<file path="config.mk">
export PLATFORM = ihp-sg13g2
export DESIGN_NAME = nic_pe_port
export DESIGN_NICKNAME = d
export VERILOG_FILES = /design/src/rtl/nic_pe_port.sv
export SDC_FILE = /design/constraint.sdc
export NUM_CORES = 1
export LEC_CHECK = 0
export BUFFER_PORTS_ARGS = -buffer_cell sg13g2_buf_4
export CAP_MARGIN = 20
export CORE_UTILIZATION = 42
export CTS_CLUSTER_DIAMETER = 50
export DETAILED_ROUTE_END_ITERATION = 8
export PLACE_DENSITY = 0.8
export SLEW_MARGIN = 20
export SYNTH_ARGS = -nofsm -noshare
export SYNTH_HDL_FRONTEND = slang
export SYNTH_SLANG_ARGS = --single-unit
</file>
<file path="constraint.sdc">
create_clock -name clk -period 2.05 [get_ports clk]
set_input_delay 0.41 -clock clk [delete_from_list [all_inputs] [get_ports clk]]
set_output_delay 0.41 -clock clk [all_outputs]
set_load 0.005 [all_outputs]
</file>
<file path="src/rtl/nic_pe_port.sv">
// Network interface between a processing element and one mesh router PE port.
// Single-entry tx and rx buffers behind a 4-register memory-mapped processor interface.
module nic_pe_port #(
    parameter int DATA_WIDTH = 64
) (
    input  logic                  clk,
    input  logic                  reset,
    input  logic [1:0]            addr,
    input  logic [DATA_WIDTH-1:0] d_in,
    output logic [DATA_WIDTH-1:0] d_out,
    input  logic                  nicEn,
    input  logic                  nicWrEn,
    input  logic                  polarity,
    output logic                  pesi,
    output logic [DATA_WIDTH-1:0] pedi,
    input  logic                  peri,
    input  logic                  peso,
    input  logic [DATA_WIDTH-1:0] pedo,
    output logic                  pero
);

    localparam logic [1:0] ADDR_RX_BUF  = 2'b00;
    localparam logic [1:0] ADDR_RX_STAT = 2'b01;
    localparam logic [1:0] ADDR_TX_BUF  = 2'b10;
    localparam logic [1:0] ADDR_TX_STAT = 2'b11;

    logic [DATA_WIDTH-1:0] tx_buf_q, tx_buf_d;
    logic                  tx_full_q, tx_full_d;
    logic [DATA_WIDTH-1:0] rx_buf_q, rx_buf_d;
    logic                  rx_full_q, rx_full_d;
    logic                  pesi_q, pesi_d;
    logic [DATA_WIDTH-1:0] pedi_q, pedi_d;

    logic tx_write;
    logic tx_launch;
    logic rx_read;
    logic rx_accept;

    // A flit may only be launched in the phase opposite its vc, so it is
    // presented to the router in the cycle where polarity matches the vc.
    assign tx_write  = nicEn & nicWrEn & (addr == ADDR_TX_BUF) & ~tx_full_q;
    assign tx_launch = tx_full_q & peri & (polarity != tx_buf_q[DATA_WIDTH-1]);
    assign rx_read   = nicEn & ~nicWrEn & (addr == ADDR_RX_BUF);
    assign rx_accept = peso & ~rx_full_q;

    always_comb begin
        tx_buf_d  = tx_buf_q;
        tx_full_d = tx_full_q;
        pesi_d    = tx_launch;
        pedi_d    = pedi_q;
        if (tx_launch) begin
            pedi_d    = tx_buf_q;
            tx_full_d = 1'b0;
        end
        if (tx_write) begin
            tx_buf_d  = d_in;
            tx_full_d = 1'b1;
        end
    end

    // Arrival and read-clear are mutually exclusive: arrival needs rx_full=0.
    always_comb begin
        rx_buf_d  = rx_buf_q;
        rx_full_d = rx_full_q;
        if (rx_accept) begin
            rx_buf_d  = pedo;
            rx_full_d = 1'b1;
        end else if (rx_read) begin
            rx_full_d = 1'b0;
        end
    end

    always_ff @(posedge clk or negedge reset) begin
        if (!reset) begin
            tx_buf_q  <= '0;
            tx_full_q <= 1'b0;
            rx_buf_q  <= '0;
            rx_full_q <= 1'b0;
            pesi_q    <= 1'b0;
            pedi_q    <= '0;
        end else begin
            tx_buf_q  <= tx_buf_d;
            tx_full_q <= tx_full_d;
            rx_buf_q  <= rx_buf_d;
            rx_full_q <= rx_full_d;
            pesi_q    <= pesi_d;
            pedi_q    <= pedi_d;
        end
    end

    always_comb begin
        d_out = '0;
        if (nicEn && !nicWrEn) begin
            case (addr)
                ADDR_RX_BUF:  d_out = rx_buf_q;
                ADDR_RX_STAT: d_out = {{(DATA_WIDTH-1){1'b0}}, rx_full_q};
                ADDR_TX_STAT: d_out = {{(DATA_WIDTH-1){1'b0}}, tx_full_q};
                default:      d_out = '0;
            endcase
        end
    end

    assign pesi = pesi_q;
    assign pedi = pedi_q;
    assign pero = ~rx_full_q;

endmodule
</file>
<file path="ihp-sg13g2_excerpts/config.mk">
# From ihp-sg13g2/config.mk (excerpt)
# The design's config.mk overrides what is set with ?=.
export DONT_USE_CELLS += \
sg13g2_lgcp_1 \
sg13g2_sighold \
sg13g2_slgcp_1 \
sg13g2_dfrbp_2
export IO_PLACER_V ?= Metal2
export IO_PLACER_H ?= Metal3
export MIN_ROUTING_LAYER    ?= Metal2
export MAX_ROUTING_LAYER    ?= Metal5
</file>
<file path="ihp-sg13g2_excerpts/tech.lef">
# From ihp-sg13g2/lef/sg13g2_tech.lef (excerpt)
LAYER Metal2
  TYPE ROUTING ;
  DIRECTION VERTICAL ;
  PITCH 0.48 ;
  WIDTH 0.20 ;
END Metal2
LAYER Metal3
  TYPE ROUTING ;
  DIRECTION HORIZONTAL ;
  PITCH 0.42 ;
  WIDTH 0.20 ;
END Metal3
LAYER Metal4
  TYPE ROUTING ;
  DIRECTION VERTICAL ;
  PITCH 0.48 ;
  WIDTH 0.20 ;
END Metal4
LAYER Metal5
  TYPE ROUTING ;
  DIRECTION HORIZONTAL ;
  PITCH 0.42 ;
  WIDTH 0.20 ;
END Metal5
# From ihp-sg13g2/lef/sg13g2_stdcell.lef (excerpt)
SITE CoreSite
  CLASS CORE ;
  SIZE 0.48 BY 3.78 ;
END CoreSite
</file>
<file path="ihp-sg13g2_excerpts/setRC.tcl">
# From ihp-sg13g2/setRC.tcl (excerpt)
# kohm/um and pF/um, for estimates until the routed wires are extracted.
set_layer_rc -layer Metal2 -resistance 2.53519E-03 -capacitance 1.69121E-04
set_layer_rc -layer Metal3 -resistance 1.54329E-03 -capacitance 1.82832E-04
set_layer_rc -layer Metal4 -resistance 6.31424E-04 -capacitance 1.66454E-04
set_layer_rc -layer Metal5 -resistance 6.84051E-04 -capacitance 8.57431E-05
set_wire_rc -signal -resistance 2.07259E-03 -capacitance 1.73072E-04
set_wire_rc -clock -resistance 2.48603E-03 -capacitance 1.44812E-04
</file>
<file path="ihp-sg13g2_excerpts/cells.lib">
/* Excerpt of the cell library that the flow read, with its values unchanged. Cells: for some kinds
   of gate, the type with the most total area after synthesis of run 1. It also covers part of the
   worst setup path after synthesis of run 1. Some of that path's arcs have their delay table, with
   only the index points near the path's slews and loads. Other cells, attributes and tables are
   omitted. */
/* ihp-sg13g2/lib/sg13g2_stdcell_typ_1p20V_25C.lib */
library (sg13g2_stdcell_typ_1p20V_25C) {
  delay_model : table_lookup;
  capacitive_load_unit (1,pf);
  leakage_power_unit : "1pW";
  time_unit : "1ns";
  voltage_unit : "1V";
  nom_temperature : 25;
  nom_voltage : 1.2;
  operating_conditions (sg13g2_stdcell_typ_1p20V_25C) {
    process : 1;
    temperature : 25;
    voltage : 1.2;
  }
  lu_table_template (TIMING_DELAY_7x7ds1) {
    variable_1 : input_net_transition;
    variable_2 : total_output_net_capacitance;
  }
  cell (sg13g2_and2_1) {
    area : 9.072;
    cell_leakage_power : 137.61;
    pin (X) {
      direction : "output";
      function : "(A*B)";
      max_capacitance : 0.3;
      timing () {
        related_pin : "B";
        timing_sense : positive_unate;
        timing_type : combinational;
        cell_rise (TIMING_DELAY_7x7ds1) {
          index_1 ("0.0186, 0.0966");
          index_2 ("0.001, 0.0234");
          values ( \
            "0.0708644, 0.139707", \
            "0.101782, 0.171414" \
          );
        }
      }
    }
    pin (A) {
      direction : "input";
      capacitance : 0.00254256;
    }
    pin (B) {
      direction : "input";
      capacitance : 0.00253612;
    }
  }
  cell (sg13g2_buf_2) {
    area : 9.072;
    pin (X) {
      direction : "output";
      function : "A";
      max_capacitance : 0.6;
      timing () {
        related_pin : "A";
        timing_sense : positive_unate;
        timing_type : combinational;
        cell_rise (TIMING_DELAY_7x7ds1) {
          index_1 ("0.0186, 0.0966, 0.174");
          index_2 ("0.001, 0.0468");
          values ( \
            "0.0560683, 0.126202", \
            "0.0935084, 0.164723", \
            "0.117733, 0.190429" \
          );
        }
      }
    }
    pin (A) {
      direction : "input";
      capacitance : 0.00261926;
    }
  }
  cell (sg13g2_buf_4) {
    area : 14.5152;
    pin (X) {
      direction : "output";
      function : "A";
      max_capacitance : 1.2;
      timing () {
        related_pin : "A";
        timing_sense : positive_unate;
        timing_type : combinational;
        cell_rise (TIMING_DELAY_7x7ds1) {
          index_1 ("0.0186, 0.0966");
          index_2 ("0.001, 0.0936");
          values ( \
            "0.0708627, 0.146472", \
            "0.112562, 0.189354" \
          );
        }
      }
    }
    pin (A) {
      direction : "input";
      capacitance : 0.00370215;
    }
  }
  cell (sg13g2_buf_8) {
    area : 23.5872;
    cell_leakage_power : 692.69;
    pin (X) {
      direction : "output";
      function : "A";
      max_capacitance : 2.4;
    }
    pin (A) {
      direction : "input";
      capacitance : 0.00856578;
    }
  }
  cell (sg13g2_dfrbpq_1) {
    area : 48.9888;
    cell_leakage_power : 510.516;
    pin (Q) {
      direction : "output";
      function : "IQ";
      max_capacitance : 0.3;
    }
    pin (CLK) {
      direction : "input";
      capacitance : 0.00276968;
    }
    pin (D) {
      direction : "input";
      capacitance : 0.00141962;
    }
    pin (RESET_B) {
      direction : "input";
      capacitance : 0.00508666;
    }
    ff (IQ,IQN) {
      clear : "RESET_B'";
      clocked_on : "CLK";
      next_state : "D";
    }
  }
  cell (sg13g2_mux2_1) {
    area : 18.144;
    cell_leakage_power : 246.339;
    pin (X) {
      direction : "output";
      function : "(!S*A0)+(S*A1)";
      max_capacitance : 0.3;
    }
    pin (A0) {
      direction : "input";
      capacitance : 0.00278055;
    }
    pin (A1) {
      direction : "input";
      capacitance : 0.00288461;
    }
    pin (S) {
      direction : "input";
      capacitance : 0.00505031;
    }
  }
  cell (sg13g2_nand2b_1) {
    area : 9.072;
    pin (Y) {
      direction : "output";
      function : "!(!A_N*B)";
      max_capacitance : 0.3;
      timing () {
        related_pin : "A_N";
        timing_sense : positive_unate;
        timing_type : combinational;
        cell_fall (TIMING_DELAY_7x7ds1) {
          index_1 ("0.0186, 0.0966");
          index_2 ("0.001, 0.0234");
          values ( \
            "0.0626503, 0.158686", \
            "0.0948581, 0.191487" \
          );
        }
      }
    }
    pin (A_N) {
      direction : "input";
      capacitance : 0.00224218;
    }
    pin (B) {
      direction : "input";
      capacitance : 0.00302537;
    }
  }
  cell (sg13g2_nor3_1) {
    area : 9.072;
    pin (Y) {
      direction : "output";
      function : "!(A+B+C)";
      max_capacitance : 0.3;
      timing () {
        related_pin : "C";
        timing_sense : negative_unate;
        timing_type : combinational;
        cell_rise (TIMING_DELAY_7x7ds1) {
          index_1 ("0.0186, 0.0966, 0.174");
          index_2 ("0.001, 0.0234");
          values ( \
            "0.05497, 0.255903", \
            "0.079928, 0.28532", \
            "0.0963977, 0.315647" \
          );
        }
      }
    }
    pin (A) {
      direction : "input";
      capacitance : 0.00301098;
    }
    pin (B) {
      direction : "input";
      capacitance : 0.00302226;
    }
    pin (C) {
      direction : "input";
      capacitance : 0.00289876;
    }
  }
}
</file>
**Word-level counts from Yosys, hierarchy flattened**

Index checks and enable logic that the tools add are counted.

- Word-level logic and storage cells: 32
- Bits in registers: 195
- Bits of input ports: 137
- Output and inout bits: 130

- Bitwise gates (word level): 11
- Reductions and logical operators: 5
- Mux-type cells: 6
- Equality and inequality tests: 4

Operator list:

| cell | number |
|---|---|
| $pmux W64 S3 | 1 |
| $mux W64 | 1 |
| $and A1 B1 Y1 | 8 |
| $eq A2 B2 Y1 const B | 2 |
| $mux W1 | 4 |
| $reduce_bool A2 Y1 | 2 |
| $not A1 Y1 | 3 |
| $eq A2 B1 Y1 const B | 1 |
| $logic_not A2 Y1 | 1 |
| $logic_and A1 B1 Y1 | 1 |
| $logic_not A1 Y1 | 1 |
| $ne A1 B1 Y1 | 1 |

**Logic depth before layout (Yosys ltp)**

Gate-level depths: netlist of run 1.

- Depth in word-level cells: 5
- Mapped depth: 6
- Gate-level depth less buffers: 4

**Least setup slack after synthesis of run 1**

OpenSTA, ideal clock, no wires.

- Path kind: input to output
- From: in addr[0]
- To: out d_out[54]
- Buffers on the path: 2
- Path slack: 0.704 ns
- Arrival: 0.936 ns
- Stages on the path: 5
- Data required time: 1.640 ns
- Path through: nand2b_1 nor3_1 buf_2 buf_4 and2_1

- Cells in the longest elaborated chain, start to end: 3
- Elaborated cells on any way between the ends: 5
- Classes of those cells: 2 x eq/ne; 2 x mux; 1 x reduce/logical

RTL lines:

| element | line | RTL |
|---|---|---|
| start: declaration | 8 | `input logic [1:0] addr,` |
| $eq A2 B2 Y1, or another cell as far along | 94 | `case (addr)` |
| $pmux W64 S3 (*) | 94 |  |
| $mux W64 (*) | 93 | `if (nicEn && !nicWrEn) begin` |
| end: declaration | 10 | `output logic [DATA_WIDTH-1:0] d_out,` |

Every way passes the cells marked *; elsewhere a longest branch is shown, timed or not.

**Worst setup path after layout of run 1**

- From: in addr[0]
- To: out d_out[13]

Same word-level chain as after synthesis.

**Cells and area after synthesis of run 1, for the excerpt's cell types**

Cells by type:

| cell type | number | area of all instances (µm²) |
|---|---|---|
| dfrbpq_1 | 195 | 9552.8 |
| mux2_1 | 193 | 3501.8 |
| and2_1 | 63 | 571.5 |
| buf_8 | 8 | 188.7 |
| buf_4 | 11 | 159.7 |
| buf_2 | 9 | 81.6 |
| nor3_1 | 2 | 18.1 |
| nand2b_1 | 1 | 9.1 |
| other types (11) | 13 | 125.2 |
| total | 495 | 14208.5 |

**Worst setup path after synthesis of run 1, arc by arc**

OpenSTA, ideal clock, no wires.

- Path kind: input to output
- Input arrival: 0.4100 ns

Arc by arc:

| cell type | pins | edge in and out | input slew (ns) | load capacitance (pF) | arc delay (ns) |
|---|---|---|---|---|---|
| nand2b_1 | A_N -> Y | fall -> fall | 0.0000 | 0.0086 | 0.0874 |
| nor3_1 | C -> Y | fall -> rise | 0.0632 | 0.0027 | 0.0843 |
| buf_2 | A -> X | rise -> rise | 0.0800 | 0.0335 | 0.1359 |
| buf_4 | A -> X | rise -> rise | 0.0793 | 0.0268 | 0.1247 |
| and2_1 | B -> X | rise -> rise | 0.0457 | 0.0050 | 0.0940 |

- Arrival: 0.9363 ns
- Data required time: 1.6400 ns
- Path slack: 0.7037 ns

==> results of run 1 <==
cells in the mapped netlist (2+ instances only):
library cell / instances
dfrbpq_1: 195
mux2_1: 193
and2_1: 63
buf_4: 11
buf_2: 9
buf_8: 8
inv_1: 2
nand2_1: 2
nor3_1: 2
worst max-delay path, stage by stage:
cell	delay, ns
buf_4	0.06
nand2b_1	0.11
nor3_1	0.10
buf_2	0.15
buf_8	0.11
buf_1	0.08
buf_1	0.14
and2_1	0.13
buf_4	0.09
sequential cells by signal (all words and copies together) (netlist names):
signal	flops
rx_full_q	1
pedi	64
pesi	1
tx_buf_q	64
tx_full_q	1
rx_buf_q	64
where the power goes:
group | internal, mW | switching [mW]
logic | 1.91 | 0.762
registers | 7.71 | 0.666
clock network | 2.32 | 1.13
total | 11.9 | 2.56
metrics by stage:
step | instances | worst slack [ns] | instance area (um2)
2_1_floorplan | 495 | 0.704 | 14200
3_3_place_gp | 823 | 0.315 | 18400
3_5_place_dp | 825 | 0.291 | 18400
4_1_cts | 877 | 0.299 | 19900
5_1_grt | 878 | 0.164 | 19900
6_report | 878 | 0.250 | 19900
area by class of cell:
| type | count | area share |
|---|---|---|
| clock buffers | 49 | 0.0756 |
| clock inverters | 3 | 0.000820 |
| inverters | 3 | 0.00109 |
| multi-input cells | 269 | 0.211 |
| flip-flops and latches | 195 | 0.480 |
| repair buffers | 359 | 0.231 |
kinds of logic (layout without fill, tap and decap cells):
kind of cell           after synthesis  after routing  synth area share
buffers and inverters               31            414            0.0318
flip-flops                         195            195             0.672
AND/OR/NAND/NOR                     72             72            0.0461
multiplexers                       193            193             0.246
AO/OA/AOI/OAI                        3              3           0.00230
XOR/XNOR                             1              1           0.00102
worst max-delay path by stage:
stage | to | slack [ns]
floorplan | d_out[54] | 0.70
global placement | d_out[41] | 0.32
detailed placement | d_out[53] | 0.29
CTS | d_out[53] | 0.30
global route | d_out[7] | 0.16
finish | d_out[13] | 0.25
metal layers:
metal   routed length (um)  part of all wire  vias up  GRT usage
Metal5                   0                 0        -          0
Metal4                 315             0.011        0          0
Metal3               13700              0.46       31      0.136
Metal2               15500              0.52     2241      0.198
Metal1                   -                 -     2650          -
==> metrics.md, run 1 <==
| Metric | Value |
|---|---|
| Outcome | finished, violations left |
| Critical hold path startpoint | peso |
| Clock buffer count from CTS | 49 |
| Pins over their fanout limit | 1 |
| Final setup violating endpoints | 0 |
| Most frequent cells in the layout | buf_4, dfrbpq_1, mux2_1, buf_1, and2_1 |
| Die Width | 219 um |
| Via count | 4922 |
| Failing checks | max-fanout violations |
| Min-delay worst type | in -> reg |
| Share of the synthesized area in the top cell type | 0.672 |
| Hold Path Sink | rx_full_q |
| Hold Path Cell Cnt | 3 |
| Final slew viol count | 0 |
| ANT cells | 0 |
| CTS tree | built |
| Clock sinks | 195 |
| Yosys warning total | 1 |
| Highest Clock Rate | 556 MHz |
| Final ANT Viol Nets | 0 |
| Area of the multi-input gates | 4200 um2 |
| #FFs+latches synth | 195 |
| Clock Path Buffers | 3 |
| Post-CTS Setup Repair Bufs | 0 |
| LEAKAGE | 1040 nW |
| Ports | 267 |
| Crit. Startpoint | addr[0] |
| Vias per cell | 5.61 |
| Cell taking the most area after synthesis | dfrbpq_1 |
| Peak VDD IR | 0.00740 V |
| Post-Syn Instances | 495 |
| Slew @ Worst Pin | 0.338 ns |
| Wire per inst | 33.6 um |
| Final hold vios | 0 |
| Core Box Area | 33300 um2 |
| WP data arrival | 1.39 ns |
| Syn Area/Cell | 28.7 um2 |
| Count of different cell masters after synthesis | 19 |
| Commonest non-fill, non-tap cell in the layout | buf_4 |
| Clk_skew | 0.0146 ns |
| Post-Syn Area | 14200 um2 |
| Vias in the first global route | 5770 |
| Max Cap Viol | 0 |
| Power Total | 14.5 mW |
| Fin util | 0.598 |
| Initial core utilization | 0.427 |
| Final hold slack | 0.218 ns |
| R2R depth | 4 |
| Remaining DRCs | 0 |
| First-pass GRT wire length | 44.4 mm |
| RR Endpoint | tx_buf_q[19] |
| Antenna violations before repair | 0 |
| Tap cells | 0 |
| Slew HR | 0.865 |
| Clock Pin Slew Worst Setup and Hold Paths | 0.03 ns |
| Total of fill cells in the finished design | 1543 |
| Pin count of the biggest net entering global routing | 17 |
| Worst EP required | 1.64 ns |
| Dominant synthesized flop cell | dfrbpq_1 |
| Rows | 48 |
| RD Place Congestion | 0.602 |
| RSZ-0062 raised after global routing | no |
| DR pass1 iterations | 4 |
| CP Class | in -> out |
| CP max FO | 8 |
| Final Cycle Share | 0.878 |
| Seq/Total Area, Yosys | 0.672 |
| Share of layout cells above drive strength 1 | 0.372 |
| GRT Overall Usage | 0.0822 |
| Setup tns final | 0 ns |
| DRT Wirelength | 29.5 mm |
| 1st-iter DRT viols | 180 |
| Pwr/cell area | 728 nW/um2 |
| Die height | 219 um |
| Reg-to-Reg Start | tx_full_q |
| Number of I/O port buffers | 266 |
| Clk Latency, worst-skew pair | 0.37 ns |
| Tmin final | 1.80 ns |
| Register area | 9550 um2 |
| Final nets | 1014 |
| Root Buffer Master | buf_8 |
| CTS hold repair buffers | 0 |
| Area grow syn2layout | 40.1% |
| H-tree depth reported by CTS | 5 |
| R2R setup slack | 0.78 ns |
| Total global routing overflow | 0 |
| DP HPWL | 23.5 mm |
| Post-CTS Resized | 0 |
| Die Area | 47900 um2 |
| Crit end category | primary output |
| Post-Syn Nets | 632 |
| Crit path launch type | input port |
| Area contributors post-synth | dfrbpq_1, mux2_1, and2_1 |
(Power assumes the default switching activity.)
==> run 2, diff against run 1 <==
ABC_AREA = 1   (was default)
PLACE_DENSITY = 0.79   (was 0.8)
==> run 2 against run 1 <==
The flow still finishes with violations (max-fanout violations). Combinational power up 7%. Sequential cell count unchanged. Clock power about the same. Count of clock-buffer cells in the layout unchanged. Wire length grew 13%. Setup slack better by 0.10 ns. Sequential power is 2% lower. Non-clock buffer count up 32. Cell area grew 4.7%. First-iteration DRC count increased by 54%. Critical path type unchanged. Critical endpoint is now d_out[53]. Highest routed layer unchanged.
==> metrics.md, run 2 <==
| Metric | Value |
|---|---|
| Top Usage Layer GRT | Metal2 |
| Grt Metal2 use | 0.233 |
| Antenna violations before repair | 0 |
| Clock share of power | 0.237 |
| Commonest non-fill, non-tap cell in the layout | buf_4 |
| Switching fraction of total power | 0.195 |
| Post-Syn Instances | 788 |
| Slowest CP cell | buf_1 |
| Final slew viol count | 0 |
| Switching power | 2.83 mW |
| Pins over their fanout limit | 1 |
| Post-Syn Nets | 925 |
| Root Buffer Master | buf_8 |
| Failing checks | max-fanout violations |
| Post-CTS Setup Repair Bufs | 0 |
| GRT Overall Usage | 0.0877 |
| DRT Wirelength | 33.2 mm |
| WP data arrival | 1.29 ns |
| Comb pwr share | 0.197 |
| Share of the synthesized area in the top cell type | 0.630 |
| Setup tns final | 0 ns |
| Most numerous cell in the Yosys netlist | nand2_1 |
| RSZ-0062 raised after global routing | no |
| Dominant synthesized flop cell | dfrbpq_1 |
| Highest Clock Rate | 590 MHz |
| First-pass GRT wire length | 50.5 mm |
| Worst EP required | 1.64 ns |
| CTS tree | built |
| Seq/Total Area, Yosys | 0.630 |
| CP cell instances | buf_4, inv_1, nor2_1, nand3_1, buf_2, buf_1, nor2b_1, buf_4 |
| Total of fill cells in the finished design | 1755 |
| Syn Area/Cell | 19.2 um2 |
| 1st-iter DRT viols | 278 |
| Die Width | 225 um |
| GRT Metal3 Usage | 0.127 |
| Cell taking the most area after synthesis | dfrbpq_1 |
| Peak VDD IR | 0.0185 V |
| Post-CTS Resized | 0 |
| Vias per cell | 5.40 |
| Area contributors post-synth | dfrbpq_1, nand2_1, nand3_1 |
| Initial core utilization | 0.432 |
| Post-Syn Area | 15200 um2 |
| #FFs+latches synth | 195 |
| CP max FO | 8 |
| Clock Pin Slew Worst Setup and Hold Paths | 0.03 ns |
| ANT cells | 0 |
| Min-delay worst type | in -> reg |
| CP max stage delay | 0.16 ns |
| Count of different cell masters after synthesis | 17 |
| Slew HR | 0.899 |
| Area grow syn2layout | 37.5% |
| H-tree depth reported by CTS | 5 |
| Wire per inst | 28.3 um |
| Outcome | finished, violations left |
| Final hold vios | 0 |
| Core Box Area | 35100 um2 |
| LEAKAGE | 1080 nW |
| Crit end category | primary output |
| Rows | 49 |
| Power Total | 14.5 mW |
| Ports | 267 |
| Clk_skew | 0.00523 ns |
| Tap cells | 0 |
| Clk Latency, worst-skew pair | 0.37 ns |
| RD Place Congestion | 0.525 |
| Die height | 225 um |
| Metal4 Use GR | 0.00259 |
| CP Buf/Inv Count | 5 |
| Yosys warning total | 1 |
| Number of I/O port buffers | 266 |
| Remaining DRCs | 0 |
| Pwr/cell area | 696 nW/um2 |
| CTS hold repair buffers | 0 |
| Max Cap Viol | 0 |
| Crit-path most repeated cell | buf_4 |
| Most frequent cells after synthesis | nand2_1, dfrbpq_1, nand3_1 |
| Final setup violating endpoints | 0 |
| Via count | 6340 |
| Final nets | 1311 |
| DP HPWL | 27.3 mm |
| Tmin final | 1.70 ns |
| Pin count of the biggest net entering global routing | 17 |
| Slew @ Worst Pin | 0.254 ns |
| Share of layout cells above drive strength 1 | 0.279 |
| Clock buffer count from CTS | 49 |
| Vias in the first global route | 6872 |
| Final Cycle Share | 0.827 |
| Most frequent cells in the layout | buf_4, nand2_1, dfrbpq_1, nand3_1, buf_1 |
| Internal power | 11.7 mW |
| Die Area | 50600 um2 |
| Clock Path Buffers | 3 |
| DR pass1 iterations | 4 |
| Clock sinks | 195 |
| CP top delay family | buffers and inverters |
| CP Class | in -> out |
| Crit path launch type | input port |
| Total global routing overflow | 0 |
| Reg power frac | 0.566 |
| Final ANT Viol Nets | 0 |
-- run 2: cell count changes after synthesis, sizes merged, moves of 4 or more --
cell   previous run  this run
nand2             2       267
inv               3         7
and2             63         0
mux2            193        64
buf              28        56
nand3             1       130
nor2b             1        63
-- run 2: routing by layer --
layer | wire [um] | vias to the layer above
Metal1 | - | 3503
Metal2 | 19100 | 2734
Metal3 | 13300 | 103
Metal4 | 851 | 0
Metal5 | 0 | -
-- run 2: worst min-delay path, cell delays in order --
cell	delay, ns
buf_4	0.06
nand3_1	0.04
nand2_1	0.04
-- run 2: power groups by stage --
stage                     clock network, mW  logic [mW]  registers, mW
after floorplan                           0        1.64           8.05
after global placement                    0        2.83           8.25
after detailed placement                  0        2.90           8.28
after CTS                              3.50        2.91           8.25
after global routing                   3.65        3.16           8.37
final                                  3.44        2.85           8.22
-- run 2: per-stage QoR --
| stage | worst slack, ns | cell area [um2] | util | hold WS, ns | cells |
|---|---|---|---|---|---|
| after floorplan | 0.786 | 15200 | - | 0.265 | 788 |
| after global placement | 0.376 | 19300 | 0.550 | 0.275 | 1123 |
| after detailed placement | 0.353 | 19300 | 0.550 | 0.278 | 1123 |
| after CTS | 0.360 | 20800 | 0.593 | 0.185 | 1175 |
| after global routing | 0.251 | 20800 | 0.593 | 0.183 | 1175 |
| final | 0.354 | 20800 | 0.593 | 0.213 | 1175 |
-- run 2: cells by family (layout without fill, tap and decap cells) --
kind of cell,Yosys count,in the layout,synth area share
DFF,195,195,0.630
and+or+nand+nor,465,465,0.247
muxes,64,64,0.0766
xor gates and xnor gates,1,1,0.000958
buffers and inverters,63,450,0.0451
-- run 2: path summary, 6_finish.rpt --
check | startpoint | to | slack [ns] | depth (start not counted)
setup / recovery | nicEn | d_out[53] | 0.35 | 8
hold / removal | d_in[15] | tx_buf_q[15] | 0.21 | 3
setup reg to reg | tx_full_q | tx_buf_q[34] | 0.71 | 6
hold reg to reg | tx_buf_q[23] | tx_buf_q[23] | 0.28 | 2
max in group asynchronous | reset | tx_buf_q[63] | 1.15 | 4
min in group asynchronous | reset | rx_buf_q[53] | 0.25 | 1
-- run 2: cell type report --
cell class / count / area (um2) / share of cell area
Clock buffer: 49 / 1500 / 0.0722
Clock inverter: 3 / 16.3 / 0.000784
Inverter: 7 / 39.9 / 0.00192
Sequential cell: 195 / 9550 / 0.458
Timing Repair Buffer: 391 / 4810 / 0.231
Multi-Input combinational cell: 530 / 4920 / 0.236
==> run 3, diff against run 2 <==
ABC_AREA = 0   (was 1)
PLACE_DENSITY = 0.82   (was 0.79)
clock period = 1.5 ns   (was 2.05 ns; I/O delays follow)
==> run 3 against run 2 <==
The flow still finishes with violations (max-fanout violations). Cell count down 25%. Combinational power up 29%. Utilization rose by 0.73 points. Sequential power grew 39%. Via count down 22%. Die area shrank 5.3%. Setup slack worse by 0.29 ns. Critical path type unchanged. Largest cell class unchanged.
==> metrics.md, run 3 (synthesis results as in run 1) <==
| Metric | Value |
|---|---|
| Outcome | finished, violations left |
| Failing checks | max-fanout violations |
| Via count | 4946 |
| DP HPWL | 23.4 mm |
| CP max FO | 6 |
| Die Width | 219 um |
| Cell count after placement | 823 |
| Slew HR | 0.907 |
| Worst EP required | 1.20 ns |
| Highest Clock Rate | 697 MHz |
| Commonest non-fill, non-tap cell in the layout | buf_4 |
| Clock Path Buffers | 3 |
| Tap cells | 0 |
| DRT Wirelength | 29.5 mm |
| Power Total | 19.9 mW |
| Setup ws final | 0.0663 ns |
| Final hold vios | 0 |
| CP Class | in -> out |
| Ports | 267 |
| Pins over their fanout limit | 1 |
| Vias per cell | 5.64 |
| Antenna violations before repair | 0 |
| Post-layout instance area | 20000 um2 |
| Final setup violating endpoints | 0 |
| Clk_skew | 0.00445 ns |
| Area grow syn2layout | 40.7% |
| Final ANT Viol Nets | 0 |
| Core Box Area | 33300 um2 |
| Clock Pin Slew Worst Setup and Hold Paths | 0.03 ns |
| Setup tns final | 0 ns |
| Number of I/O port buffers | 266 |
| Area of the multi-input gates | 4210 um2 |
| Clock sinks | 195 |
| Share of layout cells above drive strength 1 | 0.396 |
| Final Cycle Share | 0.956 |
| GRT Overall Usage | 0.0821 |
| WP data arrival | 1.13 ns |
| Clock buffer count from CTS | 49 |
| Register area | 9550 um2 |
| CTS tree | built |
| Crit end category | primary output |
| Metal3 wire length | 13.9 mm |
| Die Area | 47900 um2 |
| Pin count of the biggest net entering global routing | 17 |
| First-pass GRT wire length | 44.2 mm |
| H-tree depth reported by CTS | 5 |
| RD Place Congestion | 0.595 |
| Root Buffer Master | buf_8 |
| Peak VDD IR | 0.0120 V |
| Vias in the first global route | 5749 |
| Tmin final | 1.43 ns |
| Remaining DRCs | 0 |
| Final slew viol count | 0 |
| Most frequent cells in the layout | buf_4, dfrbpq_1, mux2_1, and2_1, buf_1 |
| Wire per inst | 33.7 um |
| Clk Latency, worst-skew pair | 0.37 ns |
| Pre-CTS WS | 0.0347 ns |
| Routed Metal4 length | 50 um |
| ANT cells | 0 |
| Metal2 WL | 15.6 mm |
| Final nets | 1013 |
| Crit path launch type | input port |
| Slew @ Worst Pin | 0.234 ns |
| Pwr/cell area | 993 nW/um2 |
| Max Cap Viol | 0 |
| CTS hold repair buffers | 0 |
| 1st-iter DRT viols | 173 |
| Top layer in use | Metal4 |
| Die height | 219 um |
| Initial core utilization | 0.427 |
| LEAKAGE | 1040 nW |
| Dpl cell area | 18400 um2 |
| Final Instance Count excl. Fillers | 877 |
| Min-delay worst type | in -> reg |
| Rows | 48 |
| Total of fill cells in the finished design | 1551 |
| Total global routing overflow | 0 |
| DR pass1 iterations | 4 |
[run 3: final cells by class]
cell class,count,share of cell area
clock buffer,49,0.0753
clock inverter,3,0.000817
inverter,3,0.00109
multi-input combinational,269,0.211
sequential,195,0.478
timing repair buffer,358,0.234
[run 3: per-stage QoR]
stage	hold WS, ns	util
2_1_floorplan	0.298	-
3_3_place_gp	0.299	0.554
3_5_place_dp	0.304	0.554
4_1_cts	0.0927	0.600
5_1_grt	0.0847	0.601
6_report	0.109	0.601
[run 3: path summary, 6_finish.rpt]
path | startpoint | endpoint | slack (ns) | depth (start not counted)
setup / recovery | addr[0] | d_out[43] | 0.07 | 9
hold / removal | peso | rx_full_q | 0.11 | 3
setup reg to reg | tx_buf_q[63] | pedi[21] | 0.27 | 5
hold reg to reg | tx_buf_q[57] | pedi[57] | 0.31 | 1
max in group asynchronous | reset | rx_buf_q[27] | 0.85 | 3
min in group asynchronous | reset | rx_buf_q[52] | 0.29 | 2
[run 3: layer usage]
layer / vias to the layer above / GRT usage
Metal1: 2644 / -
Metal2: 2286 / 0.197
Metal3: 16 / 0.138
Metal4: 0 / 0
Metal5: - / 0
[run 3: timing repair]
| action | 4_1_cts | 5_1_grt |
|---|---|---|
| gates resized for setup | 0 | 2 |
| setup buffers | 0 | 2 |
| setup endpoints to repair | 0 | 21 |
| endpoints found under the hold margin | 0 | 0 |
[run 3: report_power, final]
group	switching, mW	total [mW]	internal, mW
sequential	0.918	11.4	10.5
clock	1.54	4.71	3.17
combinational	1.06	3.69	2.63
[run 3: critical path: stages]
cell      delay (ns)
buf_4           0.06
nand2b_1        0.11
nor3_2          0.08
buf_4           0.14
buf_8           0.09
buf_8           0.07
buf_1           0.09
and2_1          0.11
buf_4           0.09
